--- config.mk ---
export PLATFORM = ihp-sg13g2
export DESIGN_NAME = tff_toggle_sched_flat
export DESIGN_NICKNAME = d
export VERILOG_FILES = /design/src/rtl/tff_toggle_sched_if.sv /design/src/rtl/tff_toggle_sched.sv /design/src/flat_wrapper.sv
export SDC_FILE = /design/constraint.sdc
export NUM_CORES = 1
export LEC_CHECK = 0
export BUFFER_PORTS_ARGS = -buffer_cell sg13g2_buf_2
export CORE_ASPECT_RATIO = 1.5
export CORE_MARGIN = 35
export CORE_UTILIZATION = 35
export CTS_CLUSTER_DIAMETER = 120
export DETAILED_ROUTE_END_ITERATION = 6
export PLACE_DENSITY = 0.53
export SETUP_SLACK_MARGIN = 0.05
export SKIP_LAST_GASP = 1
export SYNTH_ARGS = -nofsm -noshare
export SYNTH_HDL_FRONTEND = slang
export SYNTH_SLANG_ARGS = --single-unit
export TNS_END_PERCENT = 5
--- constraint.sdc ---
create_clock -name clk -period 2.6 [get_ports clk]
set_input_delay 0.52 -clock clk [delete_from_list [all_inputs] [get_ports clk]]
set_output_delay 0.52 -clock clk [all_outputs]
set_load 0.005 [all_outputs]
--- src/rtl/tff_toggle_sched_if.sv ---
// rtl/tff_toggle_sched_if.sv - request/status bundle between requesters and the TFF toggle scheduler
interface tff_toggle_sched_if #(
  parameter int NUM_CH = 4,
  parameter int CNT_W  = 8
);
  logic [NUM_CH-1:0]       req_valid;
  logic [NUM_CH*CNT_W-1:0] req_count;
  logic [NUM_CH-1:0]       req_ready;
  logic                    abort;
  logic [NUM_CH-1:0]       tff_en;
  logic [NUM_CH-1:0]       tff_q;
  logic [NUM_CH-1:0]       busy;
  logic [NUM_CH-1:0]       done;

  // Requester side: raises requests and abort, observes the bank.
  modport master (
    output req_valid, req_count, abort,
    input  req_ready, tff_en, tff_q, busy, done
  );

  // Scheduler side.
  modport slave (
    input  req_valid, req_count, abort,
    output req_ready, tff_en, tff_q, busy, done
  );
endinterface

--- src/rtl/tff_toggle_sched.sv ---
// rtl/tff_toggle_sched.sv - round-robin toggle scheduler owning a bank of toggle flip-flops
module tff_toggle_sched #(
  parameter int NUM_CH = 4,
  parameter int CNT_W  = 8
) (
  input logic              clk,
  input logic              rst_n,
  tff_toggle_sched_if.slave bus
);

  localparam int PTR_W = (NUM_CH > 1) ? $clog2(NUM_CH) : 1;

  typedef enum logic {
    CH_IDLE   = 1'b0,
    CH_ACTIVE = 1'b1
  } ch_state_t;

  ch_state_t            state_q [NUM_CH];
  ch_state_t            state_d [NUM_CH];
  logic [CNT_W-1:0]     rem_q   [NUM_CH];
  logic [CNT_W-1:0]     rem_d   [NUM_CH];
  logic [PTR_W-1:0]     rr_q;
  logic [PTR_W-1:0]     rr_d;
  logic [NUM_CH-1:0]    en_q;
  logic [NUM_CH-1:0]    en_d;
  logic [NUM_CH-1:0]    done_q;
  logic [NUM_CH-1:0]    done_d;
  logic [NUM_CH-1:0]    q_q;

  logic [NUM_CH-1:0]    active;
  logic [NUM_CH-1:0]    busy;
  logic [NUM_CH-1:0]    ready;
  logic [NUM_CH-1:0]    accept;
  logic                 grant_valid;
  logic [PTR_W-1:0]     grant_idx;
  logic [PTR_W-1:0]     cand;

  // Channel status: a channel stays busy until its last toggle has reached the bank.
  always_comb begin
    active = '0;
    for (int i = 0; i < NUM_CH; i++) begin
      active[i] = (state_q[i] == CH_ACTIVE);
    end
    busy   = active | en_q;
    ready  = ~busy & {NUM_CH{~bus.abort}};
    accept = bus.req_valid & ready;
  end

  // Round-robin search starting just after the last granted channel.
  always_comb begin
    grant_valid = 1'b0;
    grant_idx   = '0;
    cand        = '0;
    for (int k = 1; k <= NUM_CH; k++) begin
      cand = PTR_W'((int'(rr_q) + k) % NUM_CH);
      if (!grant_valid && active[cand]) begin
        grant_valid = 1'b1;
        grant_idx   = cand;
      end
    end
  end

  // Next-state: abort wins, otherwise retire one grant and load any accepted requests.
  always_comb begin
    state_d = state_q;
    rem_d   = rem_q;
    rr_d    = rr_q;
    en_d    = '0;
    done_d  = '0;
    if (bus.abort) begin
      for (int i = 0; i < NUM_CH; i++) begin
        state_d[i] = CH_IDLE;
        rem_d[i]   = '0;
      end
    end else begin
      if (grant_valid) begin
        en_d[grant_idx]  = 1'b1;
        rr_d             = grant_idx;
        rem_d[grant_idx] = rem_q[grant_idx] - CNT_W'(1);
        // Last toggle: done is registered alongside its tff_en bit.
        if (rem_q[grant_idx] == CNT_W'(1)) begin
          state_d[grant_idx] = CH_IDLE;
          done_d[grant_idx]  = 1'b1;
        end
      end
      // An accepting channel is never the granted one: accept needs it not busy.
      for (int i = 0; i < NUM_CH; i++) begin
        if (accept[i]) begin
          rem_d[i] = bus.req_count[i*CNT_W +: CNT_W];
          if (bus.req_count[i*CNT_W +: CNT_W] == '0) begin
            done_d[i] = 1'b1;
          end else begin
            state_d[i] = CH_ACTIVE;
          end
        end
      end
    end
  end

  // Scheduler state registers.
  always_ff @(posedge clk or negedge rst_n) begin
    if (!rst_n) begin
      for (int i = 0; i < NUM_CH; i++) begin
        state_q[i] <= CH_IDLE;
        rem_q[i]   <= '0;
      end
      rr_q   <= PTR_W'(NUM_CH - 1);
      en_q   <= '0;
      done_q <= '0;
    end else begin
      state_q <= state_d;
      rem_q   <= rem_d;
      rr_q    <= rr_d;
      en_q    <= en_d;
      done_q  <= done_d;
    end
  end

  // The TFF bank: an enable already issued is applied even on an abort edge.
  always_ff @(posedge clk or negedge rst_n) begin
    if (!rst_n) begin
      q_q <= '0;
    end else begin
      q_q <= q_q ^ en_q;
    end
  end

  assign bus.req_ready = ready;
  assign bus.tff_en    = en_q;
  assign bus.tff_q     = q_q;
  assign bus.busy      = busy;
  assign bus.done      = done_q;

  a_en_onehot0: assert property (@(posedge clk) disable iff (!rst_n) $onehot0(en_q));

endmodule

--- src/flat_wrapper.sv ---
// flat-port wrapper written by rule: the top's interface ports become plain ports
module tff_toggle_sched_flat 
#(
  parameter int NUM_CH = 4,
  parameter int CNT_W  = 8
)
  (clk, rst_n, bus_req_valid, bus_req_count, bus_abort, bus_req_ready, bus_tff_en, bus_tff_q, bus_busy, bus_done);
  tff_toggle_sched_if #(.NUM_CH(NUM_CH), .CNT_W(CNT_W)) bus_i ();
  input logic clk;
  input logic rst_n;
  input wire logic [$bits(bus_i.req_valid)-1:0] bus_req_valid;
  input wire logic [$bits(bus_i.req_count)-1:0] bus_req_count;
  input wire logic [$bits(bus_i.abort)-1:0] bus_abort;
  output wire logic [$bits(bus_i.req_ready)-1:0] bus_req_ready;
  output wire logic [$bits(bus_i.tff_en)-1:0] bus_tff_en;
  output wire logic [$bits(bus_i.tff_q)-1:0] bus_tff_q;
  output wire logic [$bits(bus_i.busy)-1:0] bus_busy;
  output wire logic [$bits(bus_i.done)-1:0] bus_done;
  assign bus_i.req_valid = bus_req_valid;
  assign bus_i.req_count = bus_req_count;
  assign bus_i.abort = bus_abort;
  assign bus_req_ready = bus_i.req_ready;
  assign bus_tff_en = bus_i.tff_en;
  assign bus_tff_q = bus_i.tff_q;
  assign bus_busy = bus_i.busy;
  assign bus_done = bus_i.done;
  tff_toggle_sched #(.NUM_CH(NUM_CH), .CNT_W(CNT_W)) u_core (.clk(clk), .rst_n(rst_n), .bus(bus_i));
endmodule
After elaboration in Yosys (flattened, before gate mapping)

Cells that the tools add are included.

Register bits after elaboration: 50
Memory bits (writable): 0
Output and inout bits: 20
Memories kept: 0
Input port bits: 39
Latch bits: 0
Bits in read-only memories: 0

Div/mod/pow operators: 0
Multiply operators: 0
Muxes and demuxes: 56
Magnitude comparators: 8
Shifts and indexed selects: 0
Reduce and logical (&&, ||, !) cells: 17
Bitwise gates (word level): 9
Equality and inequality tests: 1
Add/subtract/negate cells: 5

Operators with widths:

| kind                  | number |
|---|---|
| $mux W32              | 2 |
| $mux W8               | 7 |
| $bwmux W32            | 1 |
| $logic_not A8 Y1      | 4 |
| $mux W4               | 8 |
| $mux W1               | 26 |
| $bmux W8 S2           | 1 |
| $demux W8 S2          | 1 |
| $lt A2 B3 Y1 const B  | 5 |
| $and A4 B4 Y4         | 3 |
| $reduce_bool A3 Y1    | 4 |
| $bmux W1 S2           | 4 |
| $eq A8 B1 Y1 const B  | 1 |
| $mux W2               | 4 |
| $not A4 Y4            | 2 |
| $sub A8 B1 Y8 const B | 1 |
| $logic_and A1 B1 Y1   | 5 |
| $add A2 B1 Y2 const B | 2 |
| $add A2 B2 Y2 const B | 2 |
| $demux W1 S2          | 2 |
| $or A4 B4 Y4          | 1 |
| $xor A4 B4 Y4         | 1 |
| $ge A3 B3 Y1 const B  | 1 |
| $logic_not A1 Y1      | 3 |
| other kinds (5)       | 5 |

Logic depth before layout (Yosys ltp)

Gate-level depths: netlist of run 1.

Depth after elaboration: 25
Depth in mapped cells: 12
Mapped depth without buffers: 8

Worst setup path after synthesis of run 1

OpenSTA, ideal clock, no wires.

Path kind: flip-flop to flip-flop
From: register u_core.state_q, in the netlist u_core.active[3]
To: register u_core.rem_q[6] (netlist name)
Path slack: 0.827 ns
Stages on the path, launching flop included: 10
Setup time: 0.117 ns
Data required time: 2.483 ns
Arrival time: 1.656 ns
Path through: dfrbpq_1 -> nor2b_2 -> a21o_2 -> a221oi_1 -> buf_4 -> mux4_1 -> nor4_2 -> and3_2 -> xor2_1 -> a21o_1

Cells in the longest elaborated chain, start to end: 21

Ends and longest elaborated chain:

| what                                                                 | line                    | text |
|---|---|---|
| start, declared                                                      | tff_toggle_sched.sv:18  | `ch_state_t state_q [NUM_CH];` |
| start signal, assigned                                               | tff_toggle_sched.sv:111 | `state_q <= state_d;` |
| $bmux W1 S2                                                          | tff_toggle_sched.sv:56  | `if (!grant_valid && active[cand]) begin` |
| $mux W1 (implied by the code)                                        | tff_toggle_sched.sv:56  |  |
| $mux W1                                                              | tff_toggle_sched.sv:56  |  |
| $logic_not A1 Y1                                                     | tff_toggle_sched.sv:56  |  |
| $logic_and A1 B1 Y1                                                  | tff_toggle_sched.sv:56  |  |
| $mux W1                                                              | tff_toggle_sched.sv:56  |  |
| $logic_not A1 Y1                                                     | tff_toggle_sched.sv:56  |  |
| $logic_and A1 B1 Y1                                                  | tff_toggle_sched.sv:56  |  |
| [5 not listed]                                                       | -                       |  |
| $bmux W8 S2, or another cell as far along                            | tff_toggle_sched.sv:79  | `rem_d[grant_idx] = rem_q[grant_idx] - CNT_W'(1);` |
| $mux W8 (implied by the code) or $logic_and A1 B1 Y1 (tied branches) | tff_toggle_sched.sv:79  |  |
| $mux W8 (implied by the code)                                        | tff_toggle_sched.sv:79  |  |
| $sub A8 B1 Y8 or $demux W8 S2 (tied branches)                        | tff_toggle_sched.sv:79  |  |
| $bwmux W32                                                           | tff_toggle_sched.sv:79  |  |
| $mux W32                                                             | tff_toggle_sched.sv:76  | `if (grant_valid) begin` |
| $mux W8                                                              | tff_toggle_sched.sv:88  | `if (accept[i]) begin` |
| $mux W32                                                             | tff_toggle_sched.sv:70  | `if (bus.abort) begin` |
| end signal, assigned                                                 | tff_toggle_sched.sv:112 | `rem_q <= rem_d;` |
| end, declared                                                        | tff_toggle_sched.sv:20  | `logic [CNT_W-1:0] rem_q [NUM_CH];` |

Parallel ways exist; a longest one is shown, timed or not. The select of a mux whose other input is x is not followed.
A chain may end at the register's enable or synchronous reset.

Final worst setup path of run 1

From: register u_core.state_q, in the netlist u_core.active[3]
To: register u_core.rem_q[14] (netlist name)

The elaborated chain is that of the path after synthesis.

==> results of run 1 <==
registers in the layout, summed over array words and instances (netlist names):
register	flops
u_core.rem_q	32
u_core.active	4
u_core.bus.done	4
u_core.bus.tff_en	4
u_core.bus.tff_q	4
u_core.rr_q	2
cell usage after synthesis, types with 5 or more instances:
library cell	count	share of area
dfrbpq_1	50	0.48
o21ai_1	33	0.059
nand2_1	30	0.043
nor2_1	26	0.037
a21oi_1	25	0.045
inv_1	22	0.024
a22oi_1	21	0.045
a21o_1	10	0.025
mux4_1	8	0.060
nor2b_1	8	0.014
nor4_1	8	0.017
nand2b_1	7	0.012
nor3_1	6	0.011
xor2_1	6	0.017
and2_1	5	0.0089
buf_1	5	0.0071
metal layers:
metal	vias up	track usage	share of wire
Metal1	1277	-	-
Metal2	1139	0.132	0.58
Metal3	46	0.0652	0.39
Metal4	0	0.000476	0.025
Metal5	-	0	0
worst paths after layout:
kind	start	end
max in group asynchronous	rst_n	u_core.bus.done[2]$_DFF_PN0_
worst max-delay path	u_core.active[3]$_DFF_PN0_	u_core.rem_q[14]$_DFFE_PN0P_
worst min register to register	u_core.bus.tff_q[2]$_DFF_PN0_	u_core.bus.tff_q[2]$_DFF_PN0_
worst min-delay path	u_core.bus.tff_q[2]$_DFF_PN0_	u_core.bus.tff_q[2]$_DFF_PN0_
min in group asynchronous	rst_n	u_core.rem_q[20]$_DFFE_PN0P_
worst max register to register	u_core.active[3]$_DFF_PN0_	u_core.rem_q[14]$_DFFE_PN0P_
cell type report:
cell class,count,area [um2],area share
flip-flops and latches,50,2450,0.421
repair buffers,83,709,0.122
multi-input cells,216,2300,0.395
clock buffers,9,212,0.0365
inverters,22,120,0.0206
clock inverters,6,32.7,0.00561
per-stage QoR:
| stage | instance area, um2 | utilization | cells | hold slack (ns) |
|---|---|---|---|---|
| after floorplan | 5080 | - | 303 | 0.256 |
| after global placement | 5580 | 0.396 | 371 | 0.258 |
| after detailed placement | 5580 | 0.396 | 371 | 0.261 |
| after CTS | 5820 | 0.414 | 386 | 0.269 |
| after global routing | 5820 | 0.414 | 386 | 0.278 |
| final | 5820 | 0.414 | 386 | 0.264 |
logic make-up (layout without fill, tap and decap cells):
group,Yosys count,in the layout
multiplexers,9,9
AND/OR/NAND/NOR,104,104
buffers and inverters,37,120
flip-flops,50,50
AO/OA/AOI/OAI,94,94
XOR/XNOR,9,9
worst register-to-register path: stages, from the launching register on:
cell and delay (ns):
dfrbpq_1 0.18, buf_1 0.14, nor2b_2 0.11, a21o_2 0.13, a221oi_1 0.12, buf_1 0.22, buf_1 0.21, mux4_1 0.24
nor4_2 0.23, and3_2 0.22, xor2_1 0.22, a21o_1 0.16
report_power, final:
group	switching, mW	total, mW	internal (mW)
clock	0.202	0.464	0.262
combinational	0.454	0.801	0.346
sequential	0.0963	1.42	1.33
==> metrics, run 1 <==
Total Routing Usage GR=0.0476; CTS H-tree lvls=3; largest net degree at the start of global routing=9; Layout area overhead=14.5%; most common cell after layout, fill and taps aside=buf_2; YS warnings=1; Setup Buffers After CTS=0; hold_buf cts=0; CP max stage cell=mux4_1; Final Cycle Share=0.877; worst rel slew slack=0.818; Final Slew Violations=0; CTS root buffer=buf_8; Worst Path Required=2.66 ns; clk buf depth=2; hpwl dp=10,700 um; routed wire length=12,900 um; Synth Area per Inst=16.8 um2; die footprint=0.0366 mm2; Hold Fails Final Rpt=0; DRC errors left=0; P_leak=537 nW; unrepaired setup endpoints after global routing=false; post-CTS sizing=0; main combinational cell family by area after synthesis=compound AO/OA/AOI/OAI gates; CP Buf/Inv Count=3; Clk Latency, worst-skew pair=0.18 ns; clock buffer count from CTS=9; clk slew on worst S/H paths=0.03 ns; Worst IR Drop VDD=4.10 mV; syn nets=342; worst slew pin tran=0.456 ns; Antenna Nets Post-Route=0; power per cell area=462 mW/mm2; global-route wire length before repair=18,700 um; worst endpoint data arrival time=2.34 ns; nets@finish=421; Metal3 wire len=5070 um; Hold Path Class=reg2reg; CTS tree=done; commonest cells after routing, fill and taps aside=59 x buf_2, 50 x dfrbpq_1, 33 x o21ai_1, 30 x nand2_1, 28 x inv_1; initial antenna violation count=0; Worst Path Class, Setup=reg2reg; Reg2Reg Depth=11; status=completed; # diodes=0; post-synthesis simple-gate area fraction=0.175; WHS Path Cells=1; count of cell types in the netlist=32; drt first pass iters=4; Metal4 WL=326 um; fmax=438 MHz; count of input and output buffers=58; Die Span Y=218 um; DR vias=2,462; Initial Util=0.361; worst reg-to-reg setup slack=0.32 ns; Max-Cap Viols=0; multiplexer area fraction after synthesis=0.0635; Max Clock Skew=0.00363 ns; startpoint types=register; total power=2.69 mW; Post-Synthesis Cells=303; min Tclk post-route=2.28 ns; Crit path top cell by count=buf_1; post-synthesis compound-gate area fraction=0.188; Die W=168 um; vias in the first global route=2,501; synthesized area=0.00508 mm2; I/O pins=59; grt ovf=0; Placeable Area=0.0141 mm2; XOR/XNOR Fraction of Synth Area=0.0257; delay-heaviest family, CP=buffers and inverters; CP max FO=8; clk sinks=50; max-fanout violation count=0; Final Setup Violations=0; Post-synth top flop=dfrbpq_1; DR vias/cell=6.38; critical path capture point type=register; crit-path cells=buf_1 > nor2b_2 > a21o_2 > a221oi_1 > buf_1 > buf_1 > mux4_1 > nor4_2 > and3_2 > xor2_1 > a21o_1; Worst path depth=11; Metal2 WL=7510 um; Seq/Total Area, Yosys=0.482; Setup TNS=0 ns; TAP cells=0; # rows=38; drt wl/cell=33.5 um; share of cells above drive strength 1=0.199; pre-CTS setup slack=0.333 ns; setup slack after layout=0.319 ns; gpl congestion=0.512; CP max stage delay=0.24 ns; DRT iter0 DRCs=115; FF+latch count, synth=50; filler instances=910
Power figures use the tool's default switching activity.
==> run 2: changes to the inputs <==
Settings changed: PLACE_DENSITY 0.53 to unset.
==> run 2 against run 1 <==
Effect of this change: combinational power barely moved; routed wire length fell by 1.6%; core utilization fell by 0.052 points; critical path depth fell by 2; clock power fell by 2%; final cell count fell by 0.26%; critical path type unchanged; largest cell class unchanged; highest routed layer unchanged.
==> metrics, run 2 (synthesis results as in run 1) <==
status=completed; Worst Path Class, Setup=reg2reg; CTS tree=done; clk sinks=50; Max-Cap Viols=0; initial antenna violation count=0; commonest cells after routing, fill and taps aside=59 x buf_2, 50 x dfrbpq_1, 33 x o21ai_1, 30 x nand2_1, 28 x inv_1; power per cell area=461 mW/mm2; # diodes=0; startpoint types=register; Placeable Area=0.0141 mm2; non-filler cells, final=385; Final Cycle Share=0.905; DRC errors left=0; worst slew pin tran=0.521 ns; Total Routing Usage GR=0.0472; CP max FO=6; Metal2 WL=7380 um; clock buffer count from CTS=9; Die Span Y=218 um; share of cells above drive strength 1=0.200; TAP cells=0; DP Cell Count=370; CTS root buffer=buf_8; crit-path cells=buf_1 > or2_2 > a221oi_1 > buf_2 > mux4_1 > nor4_2 > and3_2 > xor2_1 > a21o_1; fmax=425 MHz; hold_buf cts=0; min Tclk post-route=2.35 ns; max-fanout violation count=0; clk slew on worst S/H paths=0.03 ns; gpl congestion=0.512; Metal3 wire len=4720 um; Initial Util=0.361; total power=2.68 mW; post-layout instance area=0.00581 mm2; Layout area overhead=14.3%; hpwl dp=10,700 um; Clk Latency, worst-skew pair=0.18 ns; die footprint=0.0366 mm2; Worst IR Drop VDD=4.84 mV; count of input and output buffers=58; register area=0.00245 mm2; CP max stage cell=a221oi_1; Core Util, Final=0.413; CP max stage delay=0.45 ns; DRT iter0 DRCs=158; worst endpoint data arrival time=2.41 ns; # rows=38; Worst Path Required=2.66 ns; CTS H-tree lvls=3; drt first pass iters=4; Largest Register=u_core.rem_q; P_leak=539 nW; most common cell after layout, fill and taps aside=buf_2; nets@finish=420; worst rel slew slack=0.792; area of the multi-input gates=0.00230 mm2; unrepaired setup endpoints after global routing=false; I/O pins=59; grt ovf=0; DR vias/cell=6.55; Final Setup Violations=0; global-route wire length before repair=18,900 um; Die W=168 um; Max Clock Skew=0.00396 ns; Hold Fails Final Rpt=0; filler instances=900; Antenna Nets Post-Route=0; critical path capture point type=register; drt wl/cell=33.0 um; Setup Buffers After CTS=0; post-CTS sizing=0; Setup TNS=0 ns; max FFs per register=32; vias in the first global route=2,491; largest net degree at the start of global routing=9; Placed Area=0.00557 mm2; DR vias=2,522; Final Slew Violations=0; Metal4 WL=609 um; Hold Path Class=reg2reg; clk buf depth=2; routed wire length=12,700 um
run 2: changes by cell type in the layout (fill, tap and decap cells not counted):
cell | previous run | this run
buf_1 | 24 | 23
run 2: area by class of cell:
| cell class | count | area share |
|---|---|---|
| inverter | 22 | 0.0206 |
| clock buffer | 9 | 0.0365 |
| timing repair buffer | 82 | 0.121 |
| sequential | 50 | 0.421 |
| multi-input combinational | 216 | 0.395 |
| clock inverter | 6 | 0.00562 |
run 2: worst max-delay path: cells and delay by family, from the launching register on:
kind                      cells  cell delay, ns
and+or+nand+nor               3            0.62
AOI/OAI and AO/OA             2            0.60
buffers and inverters         2            0.37
muxes                         1            0.23
DFF                           1            0.21
xor gates and xnor gates      1            0.20
run 2: routing by layer:
metal | global-route usage | part of all wire | up-vias
Metal5 | 0 | 0 | -
Metal4 | 0.00488 | 0.048 | 0
Metal3 | 0.0608 | 0.37 | 66
Metal1 | - | - | 1276
Metal2 | 0.131 | 0.58 | 1180
run 2: per-stage QoR:
stage          worst slack, ns  hold slack (ns)
3_3_place_gp             0.339            0.258
6_report                 0.246            0.264
2_1_floorplan            0.827            0.256
5_1_grt                  0.107            0.277
4_1_cts                  0.253            0.270
3_5_place_dp             0.273            0.261
run 2: report_power, final:
| part | internal (mW) | switching [mW] | total, mW |
|---|---|---|---|
| registers | 1.33 | 0.0964 | 1.42 |
| logic | 0.348 | 0.455 | 0.802 |
| clock network | 0.262 | 0.194 | 0.456 |
| total | 1.93 | 0.745 | 2.68 |
run 2: final timing paths:
path / start / endpoint / slack [ns] / depth (start not counted)
max: u_core.active[3]$_DFF_PN0_ / u_core.rem_q[6]$_DFFE_PN0P_ / 0.25 / 9
min: u_core.bus.tff_q[2]$_DFF_PN0_ / u_core.bus.tff_q[2]$_DFF_PN0_ / 0.26 / 1
max reg2reg: u_core.active[3]$_DFF_PN0_ / u_core.rem_q[6]$_DFFE_PN0P_ / 0.25 / 9
min reg2reg: u_core.bus.tff_q[2]$_DFF_PN0_ / u_core.bus.tff_q[2]$_DFF_PN0_ / 0.26 / 1
max in group asynchronous: rst_n / u_core.active[2]$_DFF_PN0_ / 1.50 / 3
min in group asynchronous: rst_n / u_core.rem_q[27]$_DFFE_PN0P_ / 0.54 / 1
==> run 3: changes to the inputs <==
Settings changed: CORE_ASPECT_RATIO 1.5 to 1.2, CORE_MARGIN 35 to 20.
==> run 3 against run 2 <==
Effect of this change: setup slack better by 0.066 ns; non-clock buffer count fell by 1; cell area shrank 1.6%; clock skew rose by 0.0085 ns; global-route usage up 1.5 points; core utilization down 0.65 points; via count fell by 1.9%; combinational power about the same; final cell count decreased by 0.26%; first-iteration DRC count fell by 15%; critical path type unchanged.
==> metrics, run 3 (synthesis results as in run 1) <==
status=completed; drt first pass iters=4; Die Span Y=172 um; P_leak=542 nW; Antenna Nets Post-Route=0; max FFs per register=32; CTS tree=done; Crit path top cell by count=buf_1; Worst IR Drop VDD=2.80 mV; Hold Fails Final Rpt=0; area of the multi-input gates=0.00230 mm2; post-layout instance area=0.00572 mm2; largest net degree at the start of global routing=9; CP max stage delay=0.25 ns; crit-path cells=buf_1 > nor2b_2 > a21o_2 > a221oi_1 > buf_1 > buf_1 > mux4_1 > nor3_1 > nand4_1 > buf_1 > o21ai_1 > nor2b_1; clk buf depth=2; Die W=150 um; worst slew pin tran=0.448 ns; unrepaired setup endpoints after global routing=false; count of input and output buffers=58; CTS H-tree lvls=3; min Tclk post-route=2.29 ns; Total Routing Usage GR=0.0622; Clk Latency, worst-skew pair=0.24 ns; final hold slack=0.273 ns; share of cells above drive strength 1=0.198; Hold Path Class=reg2reg; non-filler cells, final=384; Final Slew Violations=0; global-route wire length before repair=17,300 um; post-CTS sizing=0; Final Cycle Share=0.880; CTS root buffer=buf_4; total power=2.53 mW; Worst Path Required=2.72 ns; Largest Register=u_core.rem_q; startpoint types=register; hold_buf cts=0; fmax=437 MHz; CP max FO=8; Final Setup Violations=0; DRT iter0 DRCs=134; Setup TNS=0 ns; max-fanout violation count=0; setup slack after layout=0.312 ns; DR vias/cell=6.45; critical path capture point type=register; Core Util, Final=0.407; vias in the first global route=2,541; drt wl/cell=30.0 um; Max-Cap Viols=0; # rows=34; filler instances=894; clk slew on worst S/H paths=0.06 ns; DRC errors left=0; clk sinks=50; DR vias=2,475; Setup Buffers After CTS=0; TAP cells=0; Layout area overhead=12.6%; DP Cell Count=369; hpwl dp=9450 um; power per cell area=442 mW/mm2; grt ovf=0; worst rel slew slack=0.821; # diodes=0; Placeable Area=0.0141 mm2; CP max stage cell=buf_1; Max Clock Skew=0.0125 ns; initial antenna violation count=0; Placed Area=0.00556 mm2; Initial Util=0.361; die footprint=0.0258 mm2; commonest cells after routing, fill and taps aside=58 x buf_2, 50 x dfrbpq_1, 33 x o21ai_1, 30 x nand2_1, 28 x inv_1; register area=0.00245 mm2; clock buffer count from CTS=9; I/O pins=59; pre-CTS setup slack=0.341 ns; worst endpoint data arrival time=2.40 ns; Worst Path Class, Setup=reg2reg; gpl congestion=0.502; most common cell after layout, fill and taps aside=buf_2; routed wire length=11,500 um; nets@finish=419
==> run 3: cell count changes in the layout (fill, tap and decap cells not counted) <==
cell,before,now
buf_4,0,9
buf_2,59,58
buf_8,9,0
==> run 3: critical path: cells and delay by family (launching register included) <==
| kind | cells | cell delay [ns] |
|---|---|---|
| buffers and inverters | 4 | 0.80 |
| AO/OA/AOI/OAI | 3 | 0.44 |
| multiplexers | 1 | 0.18 |
| flip-flops | 1 | 0.21 |
| AND/OR/NAND/NOR | 4 | 0.54 |
==> run 3: per-layer routing <==
layer / GRT usage / vias up / wire length [um]
Metal2: 0.164 / 1139 / 6190
Metal1: - / 1273 / -
Metal3: 0.0926 / 63 / 4860
Metal4: 0.00145 / 0 / 467
Metal5: 0 / - / 0
==> run 3: final cells by class <==
| cell class | instances | share of cell area |
|---|---|---|
| Sequential cell | 50 | 0.428 |
| Multi-Input combinational cell | 216 | 0.401 |
| Inverter | 22 | 0.0209 |
| Timing Repair Buffer | 81 | 0.121 |
| Clock buffer | 9 | 0.0228 |
| Clock inverter | 6 | 0.00571 |
==> run 3: final timing paths <==
check / startpoint / cells past startpoint / endpoint / slack, ns
min in group asynchronous: rst_n / 1 / u_core.rem_q[16]$_DFFE_PN0P_ / 0.50
hold reg to reg: u_core.bus.tff_q[2]$_DFF_PN0_ / 1 / u_core.bus.tff_q[2]$_DFF_PN0_ / 0.27
max in group asynchronous: rst_n / 3 / u_core.bus.tff_en[3]$_DFF_PN0_ / 1.51
setup reg to reg: u_core.active[3]$_DFF_PN0_ / 12 / u_core.bus.done[3]$_DFF_PN0_ / 0.31
hold / removal: u_core.bus.tff_q[2]$_DFF_PN0_ / 1 / u_core.bus.tff_q[2]$_DFF_PN0_ / 0.27
setup / recovery: u_core.active[3]$_DFF_PN0_ / 12 / u_core.bus.done[3]$_DFF_PN0_ / 0.31
==> run 3: power by group <==
group / internal, mW / switching, mW
Combinational: 0.344 / 0.456
Clock: 0.135 / 0.173
Sequential: 1.32 / 0.0997
Total: 1.80 / 0.729
